**config.mk**
```make
export PLATFORM = ihp-sg13g2
export DESIGN_NAME = bcd_run_timer
export DESIGN_NICKNAME = d
export VERILOG_FILES = /design/src/rtl/bcd_run_timer.sv
export SDC_FILE = /design/constraint.sdc
export NUM_CORES = 1
export LEC_CHECK = 0
export BUFFER_PORTS_ARGS = -buffer_cell sg13g2_buf_2
export CAP_MARGIN = 10
export CORE_MARGIN = 20
export CORE_UTILIZATION = 50
export CTS_CLUSTER_DIAMETER = 150
export CTS_CLUSTER_SIZE = 7
export DETAILED_ROUTE_END_ITERATION = 6
export GPL_ROUTABILITY_DRIVEN = 0
export PLACE_DENSITY_LB_ADDON = 0.3
export SYNTH_ARGS = -nofsm -noshare
export SYNTH_HDL_FRONTEND = slang
export SYNTH_SLANG_ARGS = --single-unit
export TNS_END_PERCENT = 100
```
**constraint.sdc**
```tcl
create_clock -name clk -period 4.39 [get_ports clk]
set_clock_uncertainty 0.05 [all_clocks]
set_input_delay 0.878 -clock clk [delete_from_list [all_inputs] [get_ports clk]]
set_output_delay 0.878 -clock clk [all_outputs]
set_load 0.02 [all_outputs]
```
**src/rtl/bcd_run_timer.sv**
```systemverilog
// Multi-digit BCD run timer: up/down count toward a preset with pause/resume.
// The digit moduli alternate 10 / TENS_MOD, and a terminal compare stops the count.
module bcd_run_timer #(
  parameter int DIGITS   = 4,
  parameter int TENS_MOD = 6
) (
  input  logic                clk,
  input  logic                clear,
  input  logic                tick,
  input  logic                start,
  input  logic                stop,
  input  logic                up,
  input  logic [4*DIGITS-1:0] preset,
  output logic [4*DIGITS-1:0] value,
  output logic                running,
  output logic                done,
  output logic                expired
);

  localparam int W = 4 * DIGITS;

  typedef enum logic [1:0] {IDLE, RUN, PAUSE, DONE} state_t;

  state_t         state_reg;
  logic           mode_up_reg;
  logic [W-1:0]   term_reg;
  logic [W-1:0]   value_reg;
  logic           running_reg;
  logic           done_reg;
  logic           expired_reg;

  logic [W-1:0]      preset_san;
  logic [W-1:0]      value_step;
  logic [DIGITS-1:0] carry;
  logic              zero_load;
  logic              step_term;

  assign carry[0] = 1'b1;

  // Per digit: clamp the preset digit and form the next digit of a one-step ripple.
  generate
    for (genvar gi = 0; gi < DIGITS; gi++) begin : g_digit
      localparam logic [3:0] MAXD = (gi % 2 == 1) ? 4'(TENS_MOD - 1) : 4'd9;
      logic [3:0] p_d;
      logic [3:0] v_d;
      logic [3:0] s_d;
      logic       at_edge;

      assign p_d = preset[4*gi +: 4];
      assign preset_san[4*gi +: 4] = (p_d > MAXD) ? MAXD : p_d;

      assign v_d     = value_reg[4*gi +: 4];
      assign at_edge = mode_up_reg ? (v_d >= MAXD) : (v_d == 4'd0);

      always_comb begin
        s_d = v_d;
        if (carry[gi]) begin
          if (mode_up_reg) s_d = at_edge ? 4'd0 : v_d + 4'd1;
          else             s_d = at_edge ? MAXD : v_d - 4'd1;
        end
      end

      assign value_step[4*gi +: 4] = s_d;

      if (gi < DIGITS - 1) begin : g_carry
        assign carry[gi+1] = carry[gi] & at_edge;
      end
    end
  endgenerate

  assign zero_load = (preset_san == '0);
  assign step_term = mode_up_reg ? (value_step == term_reg) : (value_step == '0);

  always_ff @(posedge clk or negedge clear) begin
    if (!clear) begin
      state_reg   <= IDLE;
      mode_up_reg <= 1'b0;
      term_reg    <= '0;
      value_reg   <= '0;
      running_reg <= 1'b0;
      done_reg    <= 1'b0;
      expired_reg <= 1'b0;
    end else begin
      done_reg <= 1'b0;
      case (state_reg)
        IDLE, DONE: begin
          if (stop) begin
            state_reg   <= IDLE;
            expired_reg <= 1'b0;
          end else if (start) begin
            mode_up_reg <= up;
            term_reg    <= preset_san;
            value_reg   <= up ? '0 : preset_san;
            // A zero-length load terminates on the load edge itself.
            if (zero_load) begin
              state_reg   <= DONE;
              done_reg    <= 1'b1;
              expired_reg <= 1'b1;
              running_reg <= 1'b0;
            end else begin
              state_reg   <= RUN;
              running_reg <= 1'b1;
              expired_reg <= 1'b0;
            end
          end
        end
        RUN: begin
          if (stop) begin
            state_reg   <= PAUSE;
            running_reg <= 1'b0;
          end else if (tick) begin
            value_reg <= value_step;
            if (step_term) begin
              state_reg   <= DONE;
              running_reg <= 1'b0;
              done_reg    <= 1'b1;
              expired_reg <= 1'b1;
            end
          end
        end
        PAUSE: begin
          if (stop) begin
            state_reg <= IDLE;
          end else if (start) begin
            state_reg   <= RUN;
            running_reg <= 1'b1;
          end
        end
        default: state_reg <= IDLE;
      endcase
    end
  end

  assign value   = value_reg;
  assign running = running_reg;
  assign done    = done_reg;
  assign expired = expired_reg;

endmodule

```
**ihp-sg13g2_excerpts/config.mk**
```make
# Some lines of ihp-sg13g2/config.mk
# The design's config.mk overrides what is set with ?=.
export DONT_USE_CELLS += \
sg13g2_lgcp_1 \
sg13g2_sighold \
sg13g2_slgcp_1 \
sg13g2_dfrbp_2
export MIN_ROUTING_LAYER    ?= Metal2
export MAX_ROUTING_LAYER    ?= Metal5
```
**ihp-sg13g2_excerpts/tech.lef**
```lef
# Some lines of ihp-sg13g2/lef/sg13g2_tech.lef
LAYER Metal2
  TYPE ROUTING ;
  DIRECTION VERTICAL ;
  PITCH 0.48 ;
  WIDTH 0.20 ;
END Metal2
LAYER Metal3
  TYPE ROUTING ;
  DIRECTION HORIZONTAL ;
  PITCH 0.42 ;
  WIDTH 0.20 ;
END Metal3
LAYER Metal4
  TYPE ROUTING ;
  DIRECTION VERTICAL ;
  PITCH 0.48 ;
  WIDTH 0.20 ;
END Metal4
LAYER Metal5
  TYPE ROUTING ;
  DIRECTION HORIZONTAL ;
  PITCH 0.42 ;
  WIDTH 0.20 ;
END Metal5
# Some lines of ihp-sg13g2/lef/sg13g2_stdcell.lef
SITE CoreSite
  CLASS CORE ;
  SIZE 0.48 BY 3.78 ;
END CoreSite
```
**ihp-sg13g2_excerpts/setRC.tcl**
```tcl
# Some lines of ihp-sg13g2/setRC.tcl
# Resistance in kohm and capacitance in pF, per um of wire. Final timing uses extracted values instead.
set_layer_rc -layer Metal2 -resistance 2.53519E-03 -capacitance 1.69121E-04
set_layer_rc -layer Metal3 -resistance 1.54329E-03 -capacitance 1.82832E-04
set_layer_rc -layer Metal4 -resistance 6.31424E-04 -capacitance 1.66454E-04
set_layer_rc -layer Metal5 -resistance 6.84051E-04 -capacitance 8.57431E-05
set_wire_rc -signal -resistance 2.07259E-03 -capacitance 1.73072E-04
set_wire_rc -clock -resistance 2.48603E-03 -capacitance 1.44812E-04
```
**ihp-sg13g2_excerpts/cells.lib**
```liberty
/* Parts of the Liberty data used for synthesis and timing (excerpt, values as in the source).
   Cells: for some kinds of gate, the type with the most instances after synthesis (run 1). Some
   cells of the worst setup path after synthesis (run 1) are included. Delay tables are given for
   some arcs of that path, cut to the rows and columns near its slews and loads. Where several
   tables fit an arc's edges, the slowest sets its delay; tables that set no delay on this path are
   left out. The other tables are samples, cut to their first index points. Other cells, attributes
   and tables are omitted. */
/* ihp-sg13g2/lib/sg13g2_stdcell_typ_1p20V_25C.lib */
library (sg13g2_stdcell_typ_1p20V_25C) {
  delay_model : table_lookup;
  capacitive_load_unit (1,pf);
  leakage_power_unit : "1pW";
  time_unit : "1ns";
  voltage_unit : "1V";
  nom_temperature : 25;
  nom_voltage : 1.2;
  operating_conditions (sg13g2_stdcell_typ_1p20V_25C) {
    process : 1;
    temperature : 25;
    voltage : 1.2;
  }
  power_lut_template (POWER_7x7ds1) {
    variable_1 : input_transition_time;
    variable_2 : total_output_net_capacitance;
  }
  lu_table_template (TIMING_DELAY_7x7ds1) {
    variable_1 : input_net_transition;
    variable_2 : total_output_net_capacitance;
  }
  power_lut_template (passive_POWER_7x1ds1) {
    variable_1 : input_transition_time;
  }
  cell (sg13g2_a21o_1) {
    area : 12.7008;
    pin (X) {
      direction : "output";
      function : "((A1*A2)+B1)";
      timing () {
        related_pin : "B1";
        timing_sense : positive_unate;
        timing_type : combinational;
        when : "(A1 * !A2)";
        cell_rise (TIMING_DELAY_7x7ds1) {
          index_1 ("0.0966, 0.174");
          index_2 ("0.001, 0.0234, 0.039");
          values ( \
            "0.0869486, 0.154797, 0.198204", \
            "0.1082, 0.178382, 0.221807" \
          );
        }
      }
    }
    pin (A1) {
      direction : "input";
      capacitance : 0.00271758;
    }
    pin (A2) {
      direction : "input";
      capacitance : 0.00280734;
    }
    pin (B1) {
      direction : "input";
      capacitance : 0.00263163;
    }
  }
  cell (sg13g2_dfrbpq_1) {
    area : 48.9888;
    cell_leakage_power : 510.516;
    pin (Q) {
      direction : "output";
      function : "IQ";
      timing () {
        related_pin : "CLK";
        timing_sense : non_unate;
        timing_type : rising_edge;
        cell_fall (TIMING_DELAY_7x7ds1) {
          index_1 ("0.0186, 0.0966");
          index_2 ("0.0234, 0.039");
          values ( \
            "0.209118, 0.243731", \
            "0.246853, 0.281603" \
          );
        }
      }
    }
    pin (CLK) {
      direction : "input";
      capacitance : 0.00276968;
      internal_power () {
        rise_power (passive_POWER_7x1ds1) {
          index_1 ("0.0186, 0.0966");
          values ( \
            "0.0110468, 0.0106605" \
          );
        }
      }
    }
    pin (D) {
      direction : "input";
      capacitance : 0.00141962;
    }
    pin (RESET_B) {
      direction : "input";
      capacitance : 0.00508666;
    }
    ff (IQ,IQN) {
      clear : "RESET_B'";
      clocked_on : "CLK";
      next_state : "D";
    }
  }
  cell (sg13g2_nand4_1) {
    area : 10.8864;
    pin (Y) {
      direction : "output";
      function : "!(A*B*C*D)";
      timing () {
        related_pin : "B";
        timing_sense : negative_unate;
        timing_type : combinational;
        cell_fall (TIMING_DELAY_7x7ds1) {
          index_1 ("0.0186, 0.0966, 0.174");
          index_2 ("0.001, 0.0234, 0.039");
          values ( \
            "0.0712232, 0.249198, 0.371532", \
            "0.0971045, 0.281225, 0.404159", \
            "0.115536, 0.311595, 0.435433" \
          );
        }
      }
    }
    pin (A) {
      direction : "input";
      capacitance : 0.00287103;
    }
    pin (B) {
      direction : "input";
      capacitance : 0.00301034;
    }
    pin (C) {
      direction : "input";
      capacitance : 0.00302907;
    }
    pin (D) {
      direction : "input";
      capacitance : 0.00299934;
    }
  }
  cell (sg13g2_nor2_1) {
    area : 7.2576;
    cell_leakage_power : 82.9235;
    pin (Y) {
      direction : "output";
      function : "!(A+B)";
    }
    pin (A) {
      direction : "input";
      capacitance : 0.00304068;
    }
    pin (B) {
      direction : "input";
      capacitance : 0.00291906;
    }
  }
  cell (sg13g2_o21ai_1) {
    area : 9.072;
    cell_leakage_power : 126.64;
    pin (Y) {
      direction : "output";
      function : "!((A1+A2)*B1)";
      internal_power () {
        related_pin : "B1";
        rise_power (POWER_7x7ds1) {
          index_1 ("0.0186, 0.0966, 0.174");
          index_2 ("0.001, 0.0234, 0.039");
          values ( \
            "0.00172614, 0.00224959, 0.00224182", \
            "0.00156982, 0.00200902, 0.00204874", \
            "0.00172095, 0.00186158, 0.00200056" \
          );
        }
      }
    }
    pin (A1) {
      direction : "input";
      capacitance : 0.00337155;
    }
    pin (A2) {
      direction : "input";
      capacitance : 0.0033406;
    }
    pin (B1) {
      direction : "input";
      capacitance : 0.00320963;
    }
  }
  cell (sg13g2_or2_1) {
    area : 9.072;
    pin (X) {
      direction : "output";
      function : "(A+B)";
      timing () {
        related_pin : "B";
        timing_sense : positive_unate;
        timing_type : combinational;
        cell_rise (TIMING_DELAY_7x7ds1) {
          index_1 ("0.0186, 0.0966");
          index_2 ("0.001, 0.0234, 0.039");
          values ( \
            "0.0521907, 0.117816, 0.161141", \
            "0.0863646, 0.152687, 0.196159" \
          );
        }
      }
    }
    pin (A) {
      direction : "input";
      capacitance : 0.00246875;
    }
    pin (B) {
      direction : "input";
      capacitance : 0.00229712;
    }
  }
}
```
# Use of the excerpt's cells after synthesis (run 1)
[synth_cells_by_type]
columns = ["cell_type", "count", "area_um2"]
rows = [
  ["o21ai_1", 49, 444.5],
  ["nor2_1", 43, 312.1],
  ["dfrbpq_1", 36, 1763.6],
  ["nand4_1", 14, 152.4],
  ["a21o_1", 13, 165.1],
  ["or2_1", 12, 108.9],
  ["other types (32)", 279, 2913.2],
  ["all cells", 446, 5859.8],
]

# Cell delays on the worst setup path before layout (run 1)
# OpenSTA, ideal clock, no wires.
[synth_path_start]
kind = "flip-flop to flip-flop"
launch_clk_at_ns = 0.0000
[synth_arcs]
columns = ["cell_type", "arc", "edge_in_out", "in_slew_ns", "fanout", "output_load_pF", "cell_delay_ns"]
rows = [
  ["dfrbpq_1", "CLK -> Q", "rise -> fall", 0.0000, 2, 0.0368, 0.2297],
  ["buf_16", "A -> X", "fall -> fall", 0.1184, 10, 0.0341, 0.1131],
  ["or2_1", "A -> X", "fall -> fall", 0.0260, 3, 0.0081, 0.1160],
  ["a221oi_1", "B2 -> Y", "fall -> rise", 0.0439, 2, 0.0110, 0.2065],
  ["buf_8", "A -> X", "rise -> rise", 0.2059, 10, 0.0315, 0.1382],
  ["a221oi_1", "C1 -> Y", "rise -> fall", 0.0376, 1, 0.0036, 0.0377],
  ["buf_4", "A -> X", "fall -> fall", 0.0740, 10, 0.0278, 0.1078],
  ["a22oi_1", "B1 -> Y", "fall -> rise", 0.0375, 1, 0.0024, 0.0724],
  ["or2_1", "B -> X", "rise -> rise", 0.0629, 1, 0.0031, 0.0778],
  ["nand4_1", "B -> Y", "rise -> fall", 0.0249, 3, 0.0138, 0.1757],
  ["nor4_2", "B -> Y", "fall -> rise", 0.1854, 2, 0.0085, 0.1960],
  ["a21o_1", "B1 -> X", "rise -> rise", 0.1425, 2, 0.0062, 0.1155],
  ["a21o_1", "A1 -> X", "rise -> rise", 0.0421, 1, 0.0014, 0.0929],
]
[synth_capture]
t_arrival_ns = 1.6794
t_required_ns = 4.2234
slack_ns = 2.5441

==> flow_summary.ini, run 1 <==
[run_status]
status = finished, final reports clean

[detailed_routing]
avgViaCountPerCell = 6.768
wirelength_um = 12710
vias = 3391
drt_pass1_iterations = 4
drt_iter0_drc = 251
wire_per_inst_um = 25.36
ant_nets = 0
drc = 0

[global_route]
grt_pass1_vias = 3401
grt_max_degree = 9
grt_usage_pct = 8.167
grt_overflow = 0
antenna_found_initial = 0
grt_first_pass_wirelength_um = 20590

[synthesis]
synth_compound_area_share_pct = 21.20
yosys.area_share.simple_pct = 32.11
yosysTopAreaCell = dfrbpq_1
synthMuxAreaShare_pct = 3.716
ys_seq_area_share_pct = 30.10
synth_comb_area_leader = simple AND/OR/NAND/NOR gates
yosysUniqueCellTypes = 38
yosys_warnings = 1
synth_area_sq_mm = 0.005861
synthTopCellsByArea = dfrbpq_1, o21ai_1, nor2_1
synth_nets = 468
synth_ff_type = dfrbpq_1
synth-seq-cells = 36
synth_xor_xnor_area_share_pct = 2.725
synth.avg_cell_area_sq_um = 13.14
synth_top_area_share_pct = 30.10
syn_inst = 446

[timing]
post-route-period-util_pct = 52.75
relSlewSlack_pct = 87.07
final.setup.tns_ps = 0
setup_viol = 0
fmax_mhz = 431.8
hold_viol_final = 0
fin_hold_ws_ps = 252.6
drv_fanout = 0
rsz0062_at_grt = false
final.min_clock_period_ps = 2316
worst_pin_slew_ps = 324.3
maxSlewViolCount = 0

[clock_tree]
cts_resized = 0
clockBufferDepth = 2
clock_latency_ps = 230
cts.clk_slew.worst_paths_ps = 40
cts_buffers = 9
htree_levels = 3
cts_hold_buf = 0
cts_tree = done
cts_setup_buffers = 0
cts_num_sinks = 36
cts_root_buf = buf_4

[hold_path]
hold_start = term_reg[13]$_DFFE_PN0P_
hp-class = flop to flop
whs_endpoint = term_reg[13]$_DFFE_PN0P_
hold_depth = 2

[setup_path]
r2r_cells = 12
crit_type = flop to flop
reg2reg_slack_ps = 2070
worstReg2RegStart = mode_up_reg$_DFFE_PN0P_
crit_path_end_kind = flop
start_kind = flop
critPathArrivalTime_ps = 2350
reg2reg_to = expired$_DFFE_PN0P_
path_max_fanout = 8
required_ps = 4430

[floorplan]
start_util_pct = 53.17
dieArea_sq_mm = 0.02198
ios = 41
die_x_um = 148.3
rows = 27
die_y_um = 148.3
taps = 0
coreArea_sq_mm = 0.01102

[placed_design]
port_buffers = 40
hpwlAfterDp_um = 10200

[final_layout]
largest_register_ffs = 16
area_growth_pct = 6.068
layout.nets = 521
fin_util_pct = 56.40
drive_gt1_share_pct = 11.78
antenna_cells = 0

[power_and_ir_drop]
p_clk_share_pct = 12.6
powerDensity_mw_per_mm2 = 204.5
p_sw_uw = 458.5
total_leakage_power_uw = 0.3172
combPwrFrac_pct = 42.2
power.total_uw = 1271
switching_share_pct = 36.07
internal_power_uw = 812.4
ir_worst_vdd_mv = 2.093
p_seq_share_pct = 45.1

[flow_run]
maxCapViolCount = 0
worst max-delay path, stage by stage, from the launching register on:
cell,delay (ps)
dfrbpq_1,230
buf_1,160
buf_1,200
and2_1,140
nand2_1,80
a221oi_1,250
buf_1,210
a22oi_1,90
o21ai_1,200
xnor2_1,130
and4_1,210
a21oi_2,80
a221oi_1,140
cells by family after synthesis:
logic type	after synthesis
buffers and inverters	63
and+or+nand+nor	203
DFF	36
xor gates and xnor gates	11
AOI/OAI and AO/OA	121
muxes	12
placed cells by master, fill, tap and decap left out, types with 2 or more instances in the layout:
cell / instances
o21ai_1: 49
nand4_1: 14
mux2_1: 12
xor2_1: 4
nor2b_1: 12
or3_1: 5
nor4_1: 7
xnor2_1: 7
and4_1: 2
nand3b_1: 5
inv_1: 24
nand2_2: 2
a22oi_1: 18
a21oi_1: 29
nor3_1: 17
nor3_2: 2
nand2_1: 29
nand3_1: 12
nand2b_1: 15
a221oi_1: 11
dfrbpq_1: 36
or4_1: 3
buf_1: 45
buf_4: 9
or2_1: 12
nor2_1: 43
a21o_1: 13
and2_1: 12
buf_2: 40
and3_1: 6
per-layer routing:
| layer | wire length [um] | part of all wire [%] | up-vias | global-route usage [%] |
|---|---|---|---|---|
| Metal5 | 0 | 0 | - | 0 |
| Metal3 | 6024 | 47 | 109 | 13.46 |
| Metal4 | 579 | 4.6 | 0 | 0.02123 |
| Metal2 | 6101 | 48 | 1576 | 19.95 |
| Metal1 | - | - | 1706 | - |
per-stage QoR:
stage / std cells / instance area (sq um) / setup WS (ps)
after floorplan: 446 / 5861 / 2544
after global placement: 488 / 6064 / 2289
after detailed placement: 488 / 6064 / 2117
after CTS: 501 / 6216 / 2115
after global routing: 501 / 6216 / 1879
final: 501 / 6216 / 2074
synth_stat cells, types with 13 or more instances:
library cell,count
a22oi_1,18
inv_1,20
nor3_1,17
nand2_1,29
buf_1,22
buf_4,13
nand4_1,14
nand2b_1,15
dfrbpq_1,36
a21oi_1,29
o21ai_1,49
nor2_1,43
a21o_1,13
how the worst max path moves through the flow:
stage                            startpoint  depth (start not counted)                  end
global route        mode_up_reg$_DFFE_PN0P_                         12  expired$_DFFE_PN0P_
finish              mode_up_reg$_DFFE_PN0P_                         12  expired$_DFFE_PN0P_
floorplan              value[4]$_DFFE_PN0P_                         12       done$_DFF_PN0_
global placement       value[5]$_DFFE_PN0P_                         11  expired$_DFFE_PN0P_
CTS                 mode_up_reg$_DFFE_PN0P_                         12  expired$_DFFE_PN0P_
detailed placement  mode_up_reg$_DFFE_PN0P_                         12  expired$_DFFE_PN0P_
power by group through the flow:
stage | Sequential (uW) | Clock (uW) | Combinational, uW
after floorplan | 577 | 0 | 423
after global placement | 576 | 0 | 522
after detailed placement | 578 | 0 | 529
after CTS | 573 | 161 | 532
after global routing | 581 | 174 | 591
final | 573 | 161 | 537
area by class of cell:
| type | instances | area, sq um |
|---|---|---|
| fillers | 674 | 4806 |
| clock inverters | 4 | 21.77 |
| repair buffers | 85 | 689.5 |
| multi-input cells | 347 | 3502 |
| inverters | 20 | 108.9 |
| flip-flops and latches | 36 | 1764 |
| clock buffers | 9 | 130.6 |
No activity file was read; power rests on OpenSTA's default activity.
==> run 2, diff against run 1 <==
Clock period 4.39 ns to 2.3 ns, I/O delays scaled along.
==> run 2 against run 1 <==
Total power is 91% higher. Die area stayed put. Critical path depth is 2 lower. Register-to-register slack got worse by 1900 ps. Combinational power increased by 94%. Worst setup slack worse by 1900 ps. Via count is 1.3% higher. Sequential share of layout area decreased by 0.19 points. Clock power rose by 85%. Worst hold slack worse by 5.0 ps. Global-route usage down 0.13 points. Count of clock-buffer cells in the layout is the same. Critical endpoint is now done$_DFF_PN0_. Largest cell class unchanged. Largest power group unchanged.
==> flow_summary.ini, run 2 (synthesis gave the netlist of run 1 again) <==
[setup_path]
critPathArrivalTime_ps = 2200
crit_path_end_kind = flop
path_max_fanout = 6
start_kind = flop
reg2reg_slack_ps = 160
cp_num_cells = 10
crit_path_start = value[5]$_DFFE_PN0P_
critPathSlowestCell = or4_2
worstReg2RegStart = value[5]$_DFFE_PN0P_
cp_cell_sequence = buf_1 -> or4_2 -> nor2_1 -> or4_1 -> nand4_1 -> or4_1 -> nor4_1 -> and4_1 -> a21o_1 -> a21o_1
cp_num_buf_inv = 1
cp_slowest_stage_delay_ps = 270
required_ps = 2360
r2r_cells = 10
reg2reg_to = done$_DFF_PN0_
cp-endpoint = done$_DFF_PN0_
crit_family = simple AND/OR/NAND/NOR gates
crit_type = flop to flop

[clock_tree]
clockBufferDepth = 2
cts_root_buf = buf_4
cts_buffers = 9
cts_setup_buffers = 0
cts_hold_buf = 0
cts_tree = done
cts_resized = 0
clock_latency_ps = 230
htree_levels = 3
cts_num_sinks = 36
cts.clk_slew.worst_paths_ps = 40

[final_layout]
layout.nets = 526
final_cell_mix = o21ai_1, buf_1, nor2_1, buf_2, dfrbpq_1
antenna_cells = 0
area_growth_pct = 6.780
largest_register_ffs = 16
fin_util_pct = 56.77
drive_gt1_share_pct = 12.25
final_common_cell = o21ai_1

[timing]
final.setup.tns_ps = 0
fmax_mhz = 466.4
rsz0062_at_grt = false
maxSlewViolCount = 0
relSlewSlack_pct = 86.24
final.min_clock_period_ps = 2144
fin_hold_ws_ps = 247.6
worst_pin_slew_ps = 345.0
hold_viol_final = 0
setup_viol = 0
drv_fanout = 0
post-route-period-util_pct = 93.23

[global_route]
grt_overflow = 0
grt_pass1_vias = 3276
grt_max_degree = 9
grt_first_pass_wirelength_um = 20280
grt_usage_pct = 8.034
antenna_found_initial = 0

[hold_path]
hp-class = flop to flop

[floorplan]
start_util_pct = 53.17
rows = 27
die_y_um = 148.3
ios = 41
die_x_um = 148.3
taps = 0
dieArea_sq_mm = 0.02198
coreArea_sq_mm = 0.01102

[power_and_ir_drop]
powerDensity_mw_per_mm2 = 388.3
ir_worst_vdd_mv = 4.080
total_leakage_power_uw = 0.3196

[detailed_routing]
vias = 3436
drt_pass1_iterations = 4
drt_iter0_drc = 230
wirelength_um = 12770
drc = 0
ant_nets = 0
avgViaCountPerCell = 6.791
wire_per_inst_um = 25.24

[placed_design]
hpwlAfterDp_um = 10210
port_buffers = 40

[flow_run]
maxCapViolCount = 0

[run_status]
status = finished, final reports clean
-- run 2: cell types whose count changed in the layout (fill, tap and decap cells not counted), sizes merged --
cell / previous run / this run
buf: 94 / 99
-- run 2: worst min path at each step --
stage                        startpoint                       end  slack [ps]  cells past startpoint
2_1_floorplan  term_reg[10]$_DFFE_PN0P_  term_reg[10]$_DFFE_PN0P_         220                      2
5_1_grt        term_reg[10]$_DFFE_PN0P_  term_reg[10]$_DFFE_PN0P_         270                      2
3_5_place_dp   term_reg[10]$_DFFE_PN0P_  term_reg[10]$_DFFE_PN0P_         240                      2
3_3_place_gp   term_reg[14]$_DFFE_PN0P_  term_reg[14]$_DFFE_PN0P_         230                      2
6_report       term_reg[10]$_DFFE_PN0P_  term_reg[10]$_DFFE_PN0P_         250                      2
4_1_cts        term_reg[10]$_DFFE_PN0P_  term_reg[10]$_DFFE_PN0P_         250                      2
-- run 2: worst min-delay path, delay by kind of cell (launching register included) --
| family | cells | cell delay (ps) |
|---|---|---|
| AO/OA/AOI/OAI | 1 | 40 |
| flip-flops | 1 | 190 |
| AND/OR/NAND/NOR | 1 | 40 |
-- run 2: stage by stage --
stage	setup slack, ps	instance area [sq um]	power [uW]	std cells
after floorplan	454.1	5861	1908	446
after global placement	262.4	6105	2103	493
after global routing	30.24	6258	2570	506
after CTS	188.3	6258	2422	506
final	155.7	6258	2430	506
after detailed placement	202.4	6105	2122	493
-- run 2: per-layer routing --
| layer | wire (um) | GRT usage (%) | vias up |
|---|---|---|---|
| Metal1 | - | - | 1719 |
| Metal2 | 5952 | 19.91 | 1575 |
| Metal3 | 6035 | 13.04 | 140 |
| Metal4 | 751 | 0 | 2 |
| Metal5 | 34 | 0 | - |
-- run 2: final cells by class --
class | count | area (sq um)
Timing Repair Buffer | 90 | 731.2
Fill cell | 650 | 4765
Multi-Input combinational cell | 347 | 3502
Clock inverter | 4 | 21.77
Clock buffer | 9 | 130.6
Inverter | 20 | 108.9
Sequential cell | 36 | 1764
-- run 2: power by group --
group / switching [uW] / internal (uW)
sequential: 97.3 / 999
combinational: 626 / 409
clock: 149 / 148
total: 873 / 1560
==> run 3, diff against run 2 <==
Settings changed: ABC_AREA set to 1, SKIP_CTS_REPAIR_TIMING set to 1.
==> run 3 against run 2 <==
Design area decreased by 12%. Non-clock buffer count decreased by 29. Register-to-register slack improved by 80 ps. Synthesized cell count decreased by 7.6%. Synthesized area decreased by 16%. Worst hold slack improved by 5.8 ps. Count of clock-buffer cells in the layout unchanged. First-iteration DRC count decreased by 15%. Total power increased by 42%. Largest cell class unchanged. Critical endpoint is now state_reg[0]$_DFFE_PN0P_. Critical path depth increased by 8. Worst setup slack improved by 76 ps. Wire length decreased by 20%.
==> flow_summary.ini, run 3 <==
[run_status]
status = finished, final reports clean

[timing]
drv_fanout = 0
maxSlewViolCount = 0
rsz0062_at_grt = false
fmax_mhz = 483.4
post-route-period-util_pct = 89.94
worst_pin_slew_ps = 347.9
final.setup.tns_ps = 0
final.min_clock_period_ps = 2069
relSlewSlack_pct = 86.13
setup_viol = 0
hold_viol_final = 0

[synthesis]
syn_inst = 412
synth_area_sq_mm = 0.004941
yosys_warnings = 1
synth_nets = 434
ys_seq_area_share_pct = 35.70
synth_top_area_share_pct = 35.70
yosysTopAreaCell = dfrbpq_1
synthTopCellsByArea = dfrbpq_1, nand2_1, nand3_1
synth_ff_type = dfrbpq_1
synth-seq-cells = 36
synth_common_cells = nand2_1, inv_1, dfrbpq_1
yosysMostFrequentCell = nand2_1
synth.avg_cell_area_sq_um = 11.99
yosysUniqueCellTypes = 25

[setup_path]
cp-endpoint = state_reg[0]$_DFFE_PN0P_
crit_type = flop to flop
critPathArrivalTime_ps = 2130
crit_path_end_kind = flop
crit_path_start = mode_up_reg$_DFFE_PN0P_
path_max_fanout = 8
r2r_cells = 18
reg2reg_slack_ps = 230
start_kind = flop
reg2reg_to = state_reg[0]$_DFFE_PN0P_
required_ps = 2360
worstReg2RegStart = mode_up_reg$_DFFE_PN0P_

[floorplan]
dieArea_sq_mm = 0.01943
die_x_um = 139.4
coreArea_sq_mm = 0.009344
ios = 41
start_util_pct = 52.87
rows = 25
die_y_um = 139.4
taps = 0

[hold_path]
hold_start = running$_DFFE_PN0P_
hold_depth = 2
hp-class = flop to flop

[clock_tree]
cts_root_buf = buf_4
cts_buffers = 9
clockBufferDepth = 2
clock_latency_ps = 230
cts.clk_slew.worst_paths_ps = 40
htree_levels = 3
cts_num_sinks = 36
cts_tree = done

[global_route]
grt_usage_pct = 7.445
grt_max_degree = 9
grt_first_pass_wirelength_um = 16600
antenna_found_initial = 0
grt_pass1_vias = 2900
grt_overflow = 0

[final_layout]
layout.nets = 494
final_cell_mix = nand2_1, inv_1, buf_2
area_growth_pct = 11.46
antenna_cells = 0
fin_util_pct = 58.93
drive_gt1_share_pct = 14.98
largest_register_ffs = 16
final_common_cell = nand2_1

[power_and_ir_drop]
ir_worst_vdd_mv = 8.661
total_leakage_power_uw = 0.2638
powerDensity_mw_per_mm2 = 627.0

[detailed_routing]
drt_iter0_drc = 196
vias = 2854
ant_nets = 0
wirelength_um = 10170
drt_pass1_iterations = 5
wire_per_inst_um = 21.45
drc = 0
avgViaCountPerCell = 6.021

[flow_run]
maxCapViolCount = 0

[placed_design]
port_buffers = 40
hpwlAfterDp_um = 8456
## run 3: cell count changes after synthesis, moves of 11 or more
cell / delta
buf_1: -12
a21o_1: -13
and2_1: -11
or2_1: -11
a221oi_1: -11
nand3_1: +21
nand2_1: +88
buf_4: -11
o21ai_1: -22
inv_1: +27
nor2_1: -16
nor3_1: -11
## run 3: how the worst min path moves through the flow
stage | to | slack [ps]
3_5_place_dp | running$_DFFE_PN0P_ | 240
3_3_place_gp | state_reg[0]$_DFFE_PN0P_ | 230
2_1_floorplan | state_reg[0]$_DFFE_PN0P_ | 220
6_report | running$_DFFE_PN0P_ | 250
5_1_grt | state_reg[0]$_DFFE_PN0P_ | 280
4_1_cts | running$_DFFE_PN0P_ | 250
## run 3: routing by layer
metal   GRT usage (%)  vias to the layer above  wire [um]  part of all wire (%)
Metal1              -                     1492          -                     -
Metal2          16.97                     1253       4650                    46
Metal3          13.21                      105       4979                    49
Metal4              0                        4        492                   4.8
Metal5              0                        -         47                  0.46
## run 3: kinds of logic (layout without fill, tap and decap cells)
kind of cell | count (synthesis) | after routing | share of synthesized area [%]
AO/OA/AOI/OAI | 61 | 61 | 11.71
XOR/XNOR | 14 | 14 | 4.114
multiplexers | 4 | 4 | 1.469
flip-flops | 36 | 36 | 35.70
buffers and inverters | 62 | 124 | 7.897
AND/OR/NAND/NOR | 235 | 235 | 39.12
## run 3: worst max-delay path, stage by stage (launching register included)
cell      delay, ps
dfrbpq_1        240
inv_2           120
buf_1           210
nand4_1         140
nand2_1         120
nand3_1         120
buf_1           160
nand2_1          80
nand3_1         100
nand2_1          80
nand3_1          90
nor2_1           90
nand2_2          60
nand2_2          50
nand2_2          50
nand2_2          60
nand2_2          60
nand2_1          50
nand2_1          40
## run 3: through the flow
stage	total power, uW	setup WS, ps	area, sq um	std cells	hold WS [ps]
5_1_grt	3709	64.00	5507	474	277.9
3_3_place_gp	3113	317.3	5354	461	232.3
6_report	3453	231.4	5507	474	253.4
2_1_floorplan	2657	607.9	4941	412	215.1
4_1_cts	3446	261.9	5507	474	254.7
3_5_place_dp	3139	270.3	5354	461	243.3
## run 3: area by class of cell
class	count	area, sq um
multi-input combinational	314	2787
inverter	50	288.5
sequential	36	1764
clock inverter	4	21.77
clock buffer	9	130.6
timing repair buffer	61	515.3
fill	531	3837
## run 3: where the power goes
group          internal [uW]  switching [uW]  total (uW)
combinational            659            1100        1760
sequential              1230             171        1400
clock                    148             148         297
